`src/rtl/shift_arith_sequencer_pkg.sv`:
```
// Shared definitions for the shift/arith sequencer slice.
//   WIDTH / MUL_ITERS : operand width and multiply loop length (tied together)
//   OP_*              : opcode values carried on the command bus
//   ST_*              : sequencer state encoding
//   unit_out_t        : value/carry bundle returned by the combinational unit
package shift_arith_sequencer_pkg;

  localparam int WIDTH     = 4;
  localparam int MUL_ITERS = WIDTH;
  localparam int CNT_W     = $clog2(MUL_ITERS);

  localparam logic [2:0] OP_LSL    = 3'd0;
  localparam logic [2:0] OP_ASR    = 3'd1;
  localparam logic [2:0] OP_CONCAT = 3'd2;
  localparam logic [2:0] OP_ADD    = 3'd3;
  localparam logic [2:0] OP_MUL    = 3'd4;

  localparam logic [1:0] ST_IDLE = 2'd0;
  localparam logic [1:0] ST_EXEC = 2'd1;
  localparam logic [1:0] ST_MUL  = 2'd2;
  localparam logic [1:0] ST_DONE = 2'd3;

  typedef struct packed {
    logic [2*WIDTH-1:0] value;
    logic               carry;
  } unit_out_t;

  // Opcodes 0..3 finish in the combinational unit in a single EXEC cycle.
  function automatic logic op_is_single(input logic [2:0] op);
    return (op <= OP_ADD);
  endfunction

endpackage

```
`src/rtl/shift_arith_sequencer_if.sv`:
```
// Command/result bus between a command source and the sequencer.
//   start, op, a, b                   : command side (driven by master)
//   busy, done, result, carry, err    : status/result side (driven by slave)
interface shift_arith_sequencer_if;
  import shift_arith_sequencer_pkg::*;

  logic               start;
  logic [2:0]         op;
  logic [WIDTH-1:0]   a;
  logic [WIDTH-1:0]   b;
  logic               busy;
  logic               done;
  logic [2*WIDTH-1:0] result;
  logic               carry;
  logic               err;

  modport master (
    output start, op, a, b,
    input  busy, done, result, carry, err
  );

  modport slave (
    input  start, op, a, b,
    output busy, done, result, carry, err
  );

endinterface

```
`src/rtl/shift_arith_unit.sv`:
```
// Combinational datapath for the single-cycle opcodes.
//   a, b  : latched operands
//   op    : latched opcode (only 0..3 produce a value, others give zero)
//   out   : 2*WIDTH-bit value plus ADD carry-out
module shift_arith_unit
  import shift_arith_sequencer_pkg::*;
(
  input  logic [WIDTH-1:0] a,
  input  logic [WIDTH-1:0] b,
  input  logic [2:0]       op,
  output unit_out_t        out
);

  logic [WIDTH:0]   sum;
  logic [WIDTH-1:0] lsl;

  assign sum = {1'b0, a} + {1'b0, b};
  assign lsl = {a[WIDTH-2:0], 1'b0};

  always_comb begin
    out.value = '0;
    out.carry = 1'b0;
    case (op)
      OP_LSL:    out.value = {{WIDTH{1'b0}}, lsl};
      OP_ASR:    out.value = {{WIDTH{1'b0}}, a[WIDTH-1], a[WIDTH-1:1]};
      OP_CONCAT: out.value = {a, lsl};
      OP_ADD: begin
        out.value = {{WIDTH{1'b0}}, sum[WIDTH-1:0]};
        out.carry = sum[WIDTH];
      end
      default: begin
        out.value = '0;
        out.carry = 1'b0;
      end
    endcase
  end

endmodule

```
`src/rtl/shift_arith_sequencer.sv`:
```
// Multi-cycle command sequencer over a small shift/add datapath.
//   clk    : system clock, rising edge
//   reset  : synchronous, active-high, clears all state
//   bus    : slave side of the command/result bus (start/op/a/b in,
//            busy/done/result/carry/err out)
//
//   state   | meaning
//   --------+----------------------------------------------------------
//   IDLE    | waiting for start; latches op/a/b on accept
//   EXEC    | single-cycle op: load result/carry from shift_arith_unit
//   MUL     | shift-and-add loop, one multiplier bit per cycle
//   DONE    | done pulse for one cycle, start ignored here
module shift_arith_sequencer
  import shift_arith_sequencer_pkg::*;
(
  input  logic                   clk,
  input  logic                   reset,
  shift_arith_sequencer_if.slave bus
);

  logic [1:0]         state;
  logic [2:0]         op_q;
  logic [WIDTH-1:0]   a_q;
  logic [WIDTH-1:0]   b_q;
  logic [2*WIDTH-1:0] acc;
  logic [2*WIDTH-1:0] mcand;
  logic [WIDTH-1:0]   mplier;
  logic [CNT_W-1:0]   count;
  logic [2*WIDTH-1:0] result_q;
  logic               carry_q;
  logic               err_q;

  logic [2*WIDTH-1:0] acc_next;
  unit_out_t          unit_out;

  shift_arith_unit u_unit (
    .a   (a_q),
    .b   (b_q),
    .op  (op_q),
    .out (unit_out)
  );

  // Partial product added only when the current multiplier LSB is set.
  assign acc_next = mplier[0] ? (acc + mcand) : acc;

  always_ff @(posedge clk) begin
    if (reset) begin
      state    <= ST_IDLE;
      op_q     <= '0;
      a_q      <= '0;
      b_q      <= '0;
      acc      <= '0;
      mcand    <= '0;
      mplier   <= '0;
      count    <= '0;
      result_q <= '0;
      carry_q  <= 1'b0;
      err_q    <= 1'b0;
    end else begin
      case (state)
        ST_IDLE: begin
          if (bus.start) begin
            op_q  <= bus.op;
            a_q   <= bus.a;
            b_q   <= bus.b;
            err_q <= 1'b0;
            if (op_is_single(bus.op)) begin
              state <= ST_EXEC;
            end else if (bus.op == OP_MUL) begin
              state  <= ST_MUL;
              acc    <= '0;
              mcand  <= {{WIDTH{1'b0}}, bus.a};
              mplier <= bus.b;
              count  <= '0;
            end else begin
              // Illegal opcode: straight to DONE, previous result kept.
              state   <= ST_DONE;
              err_q   <= 1'b1;
              carry_q <= 1'b0;
            end
          end
        end

        ST_EXEC: begin
          result_q <= unit_out.value;
          carry_q  <= unit_out.carry;
          state    <= ST_DONE;
        end

        ST_MUL: begin
          acc    <= acc_next;
          mcand  <= mcand << 1;
          mplier <= mplier >> 1;
          count  <= count + 1'b1;
          if (count == CNT_W'(MUL_ITERS - 1)) begin
            result_q <= acc_next;
            carry_q  <= 1'b0;
            state    <= ST_DONE;
          end
        end

        ST_DONE: state <= ST_IDLE;

        default: state <= ST_IDLE;
      endcase
    end
  end

  assign bus.busy   = (state != ST_IDLE);
  assign bus.done   = (state == ST_DONE);
  assign bus.result = result_q;
  assign bus.carry  = carry_q;
  assign bus.err    = err_q;

endmodule

```
`src/flat_wrapper.sv`:
```
// flat-port wrapper written by rule: the top's interface ports become plain ports
module shift_arith_sequencer_flat import shift_arith_sequencer_pkg::*;
  (clk, reset, bus_start, bus_op, bus_a, bus_b, bus_busy, bus_done, bus_result, bus_carry, bus_err);
  shift_arith_sequencer_if bus_i ();
  input  logic clk;
  input  logic reset;
  input wire logic [$bits(bus_i.start)-1:0] bus_start;
  input wire logic [$bits(bus_i.op)-1:0] bus_op;
  input wire logic [$bits(bus_i.a)-1:0] bus_a;
  input wire logic [$bits(bus_i.b)-1:0] bus_b;
  output wire logic [$bits(bus_i.busy)-1:0] bus_busy;
  output wire logic [$bits(bus_i.done)-1:0] bus_done;
  output wire logic [$bits(bus_i.result)-1:0] bus_result;
  output wire logic [$bits(bus_i.carry)-1:0] bus_carry;
  output wire logic [$bits(bus_i.err)-1:0] bus_err;
  assign bus_i.start = bus_start;
  assign bus_i.op = bus_op;
  assign bus_i.a = bus_a;
  assign bus_i.b = bus_b;
  assign bus_busy = bus_i.busy;
  assign bus_done = bus_i.done;
  assign bus_result = bus_i.result;
  assign bus_carry = bus_i.carry;
  assign bus_err = bus_i.err;
  shift_arith_sequencer u_core (.clk(clk), .reset(reset), .bus(bus_i));
endmodule
```
`config.mk`:
```
export PLATFORM = ihp-sg13g2
export DESIGN_NAME = shift_arith_sequencer_flat
export DESIGN_NICKNAME = d
export VERILOG_FILES = /design/src/rtl/shift_arith_sequencer_pkg.sv /design/src/rtl/shift_arith_sequencer_if.sv /design/src/rtl/shift_arith_unit.sv /design/src/rtl/shift_arith_sequencer.sv /design/src/flat_wrapper.sv
export SDC_FILE = /design/constraint.sdc
export NUM_CORES = 1
export LEC_CHECK = 0
export ABC_CLOCK_PERIOD_IN_PS = 3910
export BUFFER_PORTS_ARGS = -buffer_cell sg13g2_buf_2
export CORE_ASPECT_RATIO = 0.7
export CORE_MARGIN = 20
export CORE_UTILIZATION = 38
export DETAILED_ROUTE_END_ITERATION = 16
export SYNTH_ARGS = -nofsm -noshare
export SYNTH_HDL_FRONTEND = slang
export SYNTH_HIERARCHICAL = 1
export SYNTH_SLANG_ARGS = --single-unit
```
`constraint.sdc`:
```
create_clock -name clk -period 3.91 [get_ports clk]
set_input_delay 0.782 -clock clk [delete_from_list [all_inputs] [get_ports clk]]
set_output_delay 0.782 -clock clk [all_outputs]
set_load 0.03 [all_outputs]
```
==> impl_results.md, run 1 <==
* Vias in the first global route at 2737
* Die height at 137 um
* Setup CP Type: input port to flip-flop
* CTS Buf Count at 9
* Fin Setup TNS at 0 ns
* Max FO, Critical Path at 8
* Residual DRC at 0
* Ys Warns at 5
* Port Buf Inserts at 25
* Post-synth cell types at 29
* Gr busiest metal: Metal2
* Top-count cell post-synth: nand2_1
* GRT Overall Usage at 0.0596
* RSZ-0062 raised after global routing: no
* Gates resized, CTS repair at 0
* Die Area at 24400 sq um
* Maximum vdd ir drop at 2.38 mV
* Commonest cells in the netlist: nand2_1, a21oi_1, dfrbpq_1
* Placed Instances at 440
* Cts-stage hold buffer count at 0
* Fillers at 779
* PD cells at 173 nW/um^2
* Synth area leaders: dfrbpq_1, a21oi_1, nand2_1
* Yosys reg bits at 45
* Die Width at 178 um
* Initial Utilization at 0.406
* Data required, critical path at 4.02 ns
* Worst setup EP type: flip-flop
* DR iter-0 viols at 93
* Clock latency on the worst-skew pair at 0.23 ns
* Synth Cell Area at 5080 sq um
* Final Hold Vio Count at 0
* Largest net degree at the start of global routing at 9
* Routed len/inst at 22.5 um
* Max-fanout violation count at 0
* Final non-filler cell total at 452
* CTS Root Cell: buf_4
* Worst Setup Start Kind: input port
* Worst Hold Slack at 0.298 ns
* IO Pins at 26
* Fmax achieved at 553 MHz
* Std-Cell Rows at 24
* Slew of the pin with the lowest slew margin at 0.275 ns
* TritonCTS clock tree: done
* Top FF cell, synth: dfrbpq_1
* Seq/Total Area, Yosys at 0.434
* Via count at 2607
* Pre-CTS WS at 1.90 ns
* Diodes inserted at 0
* Final wirelength at 10200 um
* Grt Metal4 use at 0
* Final GP Congestion at 0.482
* Total Power at 1.01 mW
* H-tree lvl count at 3
* Gr ovfl total at 0
* Final #Nets at 465
* CP arrival at 1.92 ns
* Pleak at 434 nW
* Clk sinks at 45
* First-pass GRT wire length at 16300 um
* GR Util Metal3 at 0.109
* Reg clk slew, reported paths at 0.05 ns
* Max clock buf depth at 2
* Final setup margin at 2.10 ns
* DR vias/cell at 5.77
* Placed Area at 5660 sq um
* Worst Hold Depth at 2
* Post-CTS setup buffer count at 0
* Max-slew headroom at 0.890
* Synthesis-to-finish area growth at 14.4%
* Status: finished, final reports clean
* Fin crit share at 0.462
* Yosys top cell by area: dfrbpq_1
* Worst Clk Skew at 0.00745 ns
* Fin area at 5810 sq um
* Metal2 usage at 0.131
* Cells after Synth at 365
* Drt pass-1 iters at 4
* Final min period at 1.81 ns
* Tap Count at 0
* R2R cell count at 7
* Top-area cell type share of the netlist area at 0.434
* DP HPWL at 8180 um
* Max-cap check violation count at 0
* Core region area at 12500 sq um
* Share of layout cells above drive strength 1 at 0.0796
* Initial antenna violation count at 0
* Post-route antenna net violation count at 0
* # setup viols final at 0
* Hold crit path type: flip-flop to flip-flop
* Final Util at 0.465
* Slew Limit Fails at 0
* Avg Inst Size Synth at 13.9 sq um
## final timing paths
kind / startpoint / to / slack, ns
setup / recovery: bus_op[0] / u_core/mplier[2] / 2.10
hold / removal: u_core/bus.result[1] / u_core/bus.result[1] / 0.30
setup reg to reg: u_core/state[1] / u_core/bus.result[4] / 2.36
hold reg to reg: u_core/bus.result[1] / u_core/bus.result[1] / 0.30
## routing by layer
metal | part of all wire | wire length [um]
Metal5 | 0 | 0
Metal4 | 0.0082 | 83
Metal3 | 0.53 | 5350
Metal2 | 0.47 | 4720
## state kept, by name, indices dropped and copies added (netlist names)
register / count
u_core/op_q: 3
u_core/bus.carry: 1
u_core/bus.err: 1
u_core/acc: 8
u_core/mcand: 8
u_core/a_q: 4
u_core/count: 2
u_core/mplier: 4
u_core/state: 2
u_core/b_q: 4
u_core/bus.result: 8
## placed cells by master, fill, tap and decap left out
cell and instances:
a21o_1 6, a21oi_1 56, a221oi_1 4, a22oi_1 8, and2_1 12, and3_1 3, buf_1 22, buf_2 25
buf_4 9, dfrbpq_1 45, inv_1 17, mux2_1 3, mux2_2 1, nand2_1 63, nand2b_1 13, nand3_1 8
nand3b_1 6, nand4_1 6, nor2_1 40, nor2b_1 7, nor3_1 8, nor3_2 1, nor4_1 1, o21ai_1 23
or2_1 4, or3_1 1, or4_1 1, tiehi 45, xnor2_1 8, xor2_1 6
## worst max-delay path, stage by stage
cell	delay (ns)
buf_2	0.06
nor2_1	0.11
and2_1	0.16
a21oi_1	0.12
or2_1	0.19
buf_1	0.15
buf_1	0.16
a21oi_1	0.09
a21oi_1	0.04
nor2_1	0.06
## report_power, final
group	switching, mW	total, mW	internal (mW)
logic	0.0934	0.139	0.0461
registers	0.0191	0.674	0.655
clock network	0.105	0.193	0.0870
## layout make-up
type	instances	area [sq um]	area share
multi-input cells	289	2670	0.459
flip-flops and latches	45	2200	0.379
repair buffers	47	386	0.0665
tie cells	45	327	0.0562
clock buffers	9	131	0.0225
inverters	14	76.2	0.0131
clock inverters	3	16.3	0.00281
## logic make-up after synthesis
family,count (synthesis),synth area share
buffers and inverters,30,0.0386
xor gates and xnor gates,14,0.0400
muxes,4,0.0147
and+or+nand+nor,174,0.286
AOI/OAI and AO/OA,97,0.185
DFF,45,0.434
other,1,0.00143
Power figures use the tool's default switching activity.
==> inputs of run 2 (changes only) <==
ABC_CLOCK_PERIOD_IN_PS = 1900   (was 3910)
clock period = 1.9 ns   (was 3.91 ns; I/O delays follow)
==> run 2 against run 1 <==
Worst hold slack got worse by 0.0015 ns. Die area did not move. Sequential share of layout area fell by 0.095 points. Setup slack got worse by 1.7 ns. Critical path depth fell by 3. Largest cell class unchanged. Design area rose by 0.25%. Power rose by 110%. Flip-flop and latch count did not move. Via count rose by 1.1%. Combinational power rose by 110%. Clock-buffer cell count did not move. Largest power group unchanged.
==> impl_results.md, run 2 (synthesis results as in run 1) <==
* Residual DRC at 0 (unchanged)
* RR Startpoint: u_core/acc[0] (was u_core/state[1])
* Share of layout cells above drive strength 1 at 0.0793 (was 0.0796)
* Fmax achieved at 664 MHz
* Worst Hold Depth at 2 (unchanged)
* Pre-CTS WS at 0.386 ns (was 1.90 ns)
* Die height at 137 um (unchanged)
* Total Power at 2.08 mW (was 1.01 mW)
* Tap Count at 0 (unchanged)
* Reg clk slew, reported paths at 0.05 ns (about the same)
* Final setup margin at 0.393 ns (was 2.10 ns)
* Setup CP Type: flip-flop to flip-flop (was input port to flip-flop)
* Std-Cell Rows at 24 (unchanged)
* Diodes inserted at 0 (unchanged)
* RSZ-0062 raised after global routing: no (unchanged)
* Hold EP: u_core/bus.result[1] (unchanged)
* GRT Overall Usage at 0.0617 (was 0.0596)
* Hold crit path type: flip-flop to flip-flop (unchanged)
* Routed len/inst at 23.1 um (was 22.5 um)
* PD cells at 358 nW/um^2 (was 173 nW/um^2)
* Max-slew headroom at 0.833 (was 0.890)
* First-pass GRT wire length at 16700 um (was 16300 um)
* TritonCTS clock tree: done (unchanged)
* Post-route antenna net violation count at 0 (unchanged)
* Largest net degree at the start of global routing at 9 (unchanged)
* Final min period at 1.51 ns
* Multi-input gate area at 2670 sq um (unchanged)
* Max-cap check violation count at 0 (unchanged)
* # setup viols final at 0 (unchanged)
* Placed Instances at 442 (was 440)
* Hold wc startpoint: u_core/bus.result[1] (unchanged)
* Drt pass-1 iters at 4 (unchanged)
* Max clock buf depth at 2 (unchanged)
* Max-fanout violation count at 0 (unchanged)
* DP HPWL at 8350 um (was 8180 um)
* Cts-stage hold buffer count at 0 (unchanged)
* Reg-to-Reg End: u_core/acc[7] (was u_core/bus.result[4])
* Gates resized, CTS repair at 0 (unchanged)
* Final non-filler cell total at 454 (was 452)
* Metal2 usage at 0.136 (was 0.131)
* Post-CTS setup buffer count at 0 (unchanged)
* H-tree lvl count at 3 (unchanged)
* Worst setup EP type: flip-flop (unchanged)
* Register-to-Register Setup Slack at 0.39 ns (was 2.36 ns)
* Final wirelength at 10500 um (was 10200 um)
* CP arrival at 1.64 ns (was 1.92 ns)
* Die Width at 178 um (unchanged)
* Gr ovfl total at 0 (unchanged)
* Core region area at 12500 sq um (unchanged)
* Status: finished, final reports clean (unchanged)
* Max FO, Critical Path at 4 (was 8)
* Worst Hold Slack at 0.297 ns (was 0.298 ns)
* Synthesis-to-finish area growth at 14.7% (was 14.4%)
* DR iter-0 viols at 151 (was 93)
* Maximum vdd ir drop at 3.44 mV (was 2.38 mV)
* Die Area at 24400 sq um (unchanged)
* Final Hold Vio Count at 0 (unchanged)
* GR Util Metal3 at 0.113 (was 0.109)
* Grt Metal4 use at 0 (unchanged)
* Vias in the first global route at 2722 (was 2737)
* Fillers at 768 (was 779)
* Fin crit share at 0.793
* CTS Buf Count at 9 (unchanged)
* Initial Utilization at 0.406 (unchanged)
* R2R cell count at 7 (unchanged)
* DR vias/cell at 5.80 (was 5.77)
* Worst Clk Skew at 0.00444 ns (was 0.00745 ns)
* Worst Setup Start Kind: flip-flop (was input port)
* Commonest non-fill, non-tap cell in the layout: nand2_1 (unchanged)
* Data required, critical path at 2.04 ns (was 4.02 ns)
* Gr busiest metal: Metal2 (unchanged)
* Pleak at 433 nW (was 434 nW)
* Slew Limit Fails at 0 (unchanged)
* Final #Nets at 467 (was 465)
* Via count at 2635 (was 2607)
* Final GP Congestion at 0.481 (was 0.482)
* CTS Root Cell: buf_4 (unchanged)
* Slew of the pin with the lowest slew margin at 0.420 ns (was 0.275 ns)
* Fin Setup TNS at 0 ns (unchanged)
* FF+latch area at 2200 sq um (unchanged)
* Initial antenna violation count at 0 (unchanged)
* Port Buf Inserts at 25 (unchanged)
* Most frequent cells in the layout: nand2_1, a21oi_1, dfrbpq_1, tiehi, nor2_1 (unchanged)
* Clk sinks at 45 (unchanged)
* IO Pins at 26 (unchanged)
* Clock latency on the worst-skew pair at 0.24 ns (was 0.23 ns)
## run 2: worst max-delay path: stages (launching register included)
cell      delay, ns
dfrbpq_1       0.22
a22oi_1        0.15
o21ai_1        0.26
a21o_1         0.22
nand2_1        0.13
a21oi_1        0.12
mux2_1         0.18
a21o_1         0.11
## run 2: metal layers
metal   routed length (um)  up-vias
Metal2                4840     1177
Metal5                   0        -
Metal3                5420       53
Metal1                   -     1405
Metal4                 220        0
## run 2: how the worst max path moves through the flow
stage,endpoint,slack (ns),startpoint
finish,u_core/acc[7],0.39,u_core/acc[0]
global route,u_core/bus.result[4],0.31,u_core/acc[0]
CTS,u_core/bus.result[7],0.42,u_core/acc[1]
detailed placement,u_core/acc[3],0.39,bus_op[0]
global placement,u_core/acc[7],0.43,bus_op[0]
floorplan,u_core/count[1],0.60,bus_op[0]
## run 2: area by class of cell
class / instances / share of cell area
Tie cell: 45 / 0.0561
Timing Repair Buffer: 49 / 0.0688
Clock buffer: 9 / 0.0224
Inverter: 14 / 0.0131
Clock inverter: 3 / 0.00280
Sequential cell: 45 / 0.379
Multi-Input combinational cell: 289 / 0.458
## run 2: stage by stage
stage | instance area [sq um] | util
after floorplan | 5400 | -
after global placement | 5680 | 0.454
after detailed placement | 5680 | 0.454
after CTS | 5820 | 0.466
after global routing | 5820 | 0.466
final | 5820 | 0.466
## run 2: power by group
part,total (mW),internal (mW),switching [mW]
sequential,1.39,1.35,0.0411
combinational,0.291,0.0962,0.195
clock,0.404,0.179,0.225
==> inputs of run 3 (changes only) <==
ABC_CLOCK_PERIOD_IN_PS = 1340   (was 1900)
clock period = 1.34 ns   (was 1.9 ns; I/O delays follow)
==> run 3 against run 2 <==
Final cell count rose by 5.9%. Flip-flop and latch count did not move. Wire length increased by 1.9%. Design area up 4.4%. Maximum frequency grew 16%. Combinational power increased by 55%. Utilization rose by 2.0 points. Clock power up 41%. Global-route usage is 0.087 points higher. Non-clock buffer count up 27. Sequential power grew 41%. Highest routed layer is now Metal5.
==> impl_results.md, run 3 (synthesis results as in run 1) <==
* Status: finished, final reports clean (unchanged)
* Net Sw Power at 0.661 mW (was 0.461 mW)
* Fmax achieved at 772 MHz (was 664 MHz)
* Die Area at 24400 sq um (unchanged)
* Final wirelength at 10700 um (was 10500 um)
* DR iter-0 viols at 118 (was 151)
* Diodes inserted at 0 (unchanged)
* Worst Clk Skew at 0.00905 ns (was 0.00444 ns)
* Core region area at 12500 sq um (unchanged)
* Via count at 2747 (was 2635)
* Routed len/inst at 22.2 um (was 23.1 um)
* Clk sinks at 45 (unchanged)
* Port Buf Inserts at 25 (unchanged)
* TritonCTS clock tree: done (unchanged)
* GRT Overall Usage at 0.0626 (was 0.0617)
* Sequential power share at 0.658 (was 0.666)
* Die height at 137 um (unchanged)
* RSZ-0062 raised after global routing: yes (was no)
* Final min period at 1.30 ns (was 1.51 ns)
* Worst setup path end: u_core/bus.result[7] (was u_core/acc[7])
* Internal at 2.32 mW (was 1.62 mW)
* Share of layout cells above drive strength 1 at 0.119 (was 0.0793)
* Synthesis-to-finish area growth at 19.7% (was 14.7%)
* CTS Buf Count at 9 (unchanged)
* Pleak at 417 nW (was 433 nW)
* Metal4 routed WL at 267 um (was 220 um)
* Maximum vdd ir drop at 6.42 mV (was 3.44 mV)
* DR vias/cell at 5.71 (was 5.80)
* RR Startpoint: u_core/mcand[1] (was u_core/acc[0])
* Max stage delay cell, worst path: mux2_2 (was o21ai_1)
* Commonest non-fill, non-tap cell in the layout: nand2_1 (unchanged)
* Register-to-Register Setup Slack at 0.04 ns (was 0.39 ns)
* Max clock buf depth at 2 (unchanged)
* Initial antenna violation count at 0 (unchanged)
* Reg-to-Reg End: u_core/bus.result[7] (was u_core/acc[7])
* Max-cap check violation count at 0 (unchanged)
* Post-route antenna net violation count at 0 (unchanged)
* CP arrival at 1.41 ns (was 1.64 ns)
* Metal3 WL at 5530 um (was 5420 um)
* Max-slew headroom at 0.902 (was 0.833)
* First-pass GRT wire length at 17100 um (was 16700 um)
* Slew Limit Fails at 0 (unchanged)
* Total Power at 2.99 mW (was 2.08 mW)
* Final #Nets at 494 (was 467)
* Buf+Inv Stages, Crit Path at 0 (unchanged)
* Instance count on the critical path at 7 (unchanged)
* Most frequent cells in the layout: nand2_1, a21oi_1, tiehi, buf_1, dfrbpq_1 (was nand2_1, a21oi_1, dfrbpq_1, tiehi, nor2_1)
* Gate power share at 0.151 (was 0.140)
* CTS Root Cell: buf_4 (unchanged)
* Worst path cell trace: a22oi_1 > o21ai_1 > a21o_2 > a221oi_1 > mux2_2 > xor2_1 > a21oi_1 (was a22oi_1 > o21ai_1 > a21o_1 > nand2_1 > a21oi_1 > mux2_1 > a21o_1)
* Tap Count at 0 (unchanged)
* Setup CP Type: flip-flop to flip-flop (unchanged)
* Reg clk slew, reported paths at 0.05 ns (about the same)
* H-tree lvl count at 3 (unchanged)
* Data required, critical path at 1.45 ns (was 2.04 ns)
* Slew of the pin with the lowest slew margin at 0.245 ns (was 0.420 ns)
* Vias in the first global route at 2889 (was 2722)
* Gr ovfl total at 0 (unchanged)
* CP startpoint: u_core/mcand[1] (was u_core/acc[0])
* Max-fanout violation count at 0 (unchanged)
* Fin crit share at 0.967 (was 0.793)
* Std-Cell Rows at 24 (unchanged)
* Hold crit path type: input port to flip-flop (was flip-flop to flip-flop)
* Worst Setup Start Kind: flip-flop (unchanged)
* R2R cell count at 7 (unchanged)
* Largest net degree at the start of global routing at 9 (unchanged)
* Cts-stage hold buffer count at 0 (unchanged)
* IO Pins at 26 (unchanged)
* Die Width at 178 um (unchanged)
* Max FO, Critical Path at 4 (unchanged)
* Metal2 WL at 4840 um (about the same)
* Residual DRC at 0 (unchanged)
* Fillers at 776 (was 768)
* Final Hold Vio Count at 0 (unchanged)
* Crit-path leading delay family: compound AO/OA/AOI/OAI gates (unchanged)
* Initial Utilization at 0.406 (unchanged)
* Worst setup EP type: flip-flop (unchanged)
* Worst stage delay on the critical path at 0.23 ns (was 0.26 ns)
* # setup viols final at 0 (unchanged)
* PD cells at 491 nW/um^2 (was 358 nW/um^2)
* Clock latency on the worst-skew pair at 0.24 ns (about the same)
* DP HPWL at 8410 um (was 8350 um)
* Clock share of power at 0.191 (was 0.194)
* Switching Share at 0.222 (was 0.221)
* Drt pass-1 iters at 4 (unchanged)
* Final GP Congestion at 0.480 (was 0.481)
* Worst Hold Slack at 0.207 ns (was 0.297 ns)
## run 3: layout make-up
class | count | area (sq um) | share of cell area
Multi-Input combinational cell | 289 | 2700 | 0.444
Sequential cell | 45 | 2210 | 0.364
Timing Repair Buffer | 76 | 617 | 0.101
Tie cell | 45 | 327 | 0.0537
Clock buffer | 9 | 131 | 0.0215
Inverter | 14 | 76.2 | 0.0125
Clock inverter | 3 | 16.3 | 0.00269
## run 3: worst min path at each step
| stage | cells past startpoint | end | startpoint |
|---|---|---|---|
| after floorplan | 2 | u_core/mplier[3] | u_core/mplier[3] |
| after global placement | 2 | u_core/bus.result[2] | u_core/bus.result[2] |
| after detailed placement | 2 | u_core/bus.err | u_core/bus.err |
| after CTS | 3 | u_core/b_q[3] | bus_b[3] |
| after global routing | 3 | u_core/a_q[1] | bus_a[1] |
| final | 3 | u_core/b_q[2] | bus_b[2] |
## run 3: tightest hold or removal path, stage by stage
cell and delay [ns]:
buf_2 0.06, nand2_1 0.03, a21oi_1 0.05
## run 3: power by group through the flow
stage,logic (mW),registers [mW],clock network (mW)
after floorplan,0.265,1.99,0
after global placement,0.432,1.98,0
after detailed placement,0.439,1.98,0
after CTS,0.440,1.96,0.596
after global routing,0.508,1.97,0.641
final,0.451,1.96,0.571
## run 3: through the flow
stage / instances / cell area, sq um / util / setup slack [ns] / setup TNS, ns
after global routing: 481 / 6080 / 0.486 / -0.0336 / -0.0820
final: 481 / 6080 / 0.486 / 0.0447 / 0
after CTS: 475 / 5980 / 0.479 / 0.0275 / 0
after detailed placement: 463 / 5840 / 0.467 / 0.0190 / 0
after floorplan: 409 / 5400 / - / 0.0811 / 0
after global placement: 463 / 5840 / 0.467 / 0.0349 / 0
## run 3: repair_timing
| item | in CTS | in global routing |
|---|---|---|
| gates resized for setup | 1 | 18 |
| setup buffers | 0 | 6 |
| pin swaps | 0 | 18 |
| endpoints found under the hold margin | 0 | 0 |
| endpoints found under the setup margin | 1 | 16 |
## run 3: metal layers
| layer | global-route usage | up-vias | share of wire |
|---|---|---|---|
| Metal1 | - | 1462 | - |
| Metal2 | 0.135 | 1220 | 0.45 |
| Metal3 | 0.117 | 61 | 0.52 |
| Metal4 | 0.000580 | 4 | 0.025 |
| Metal5 | 0 | - | 0.0048 |
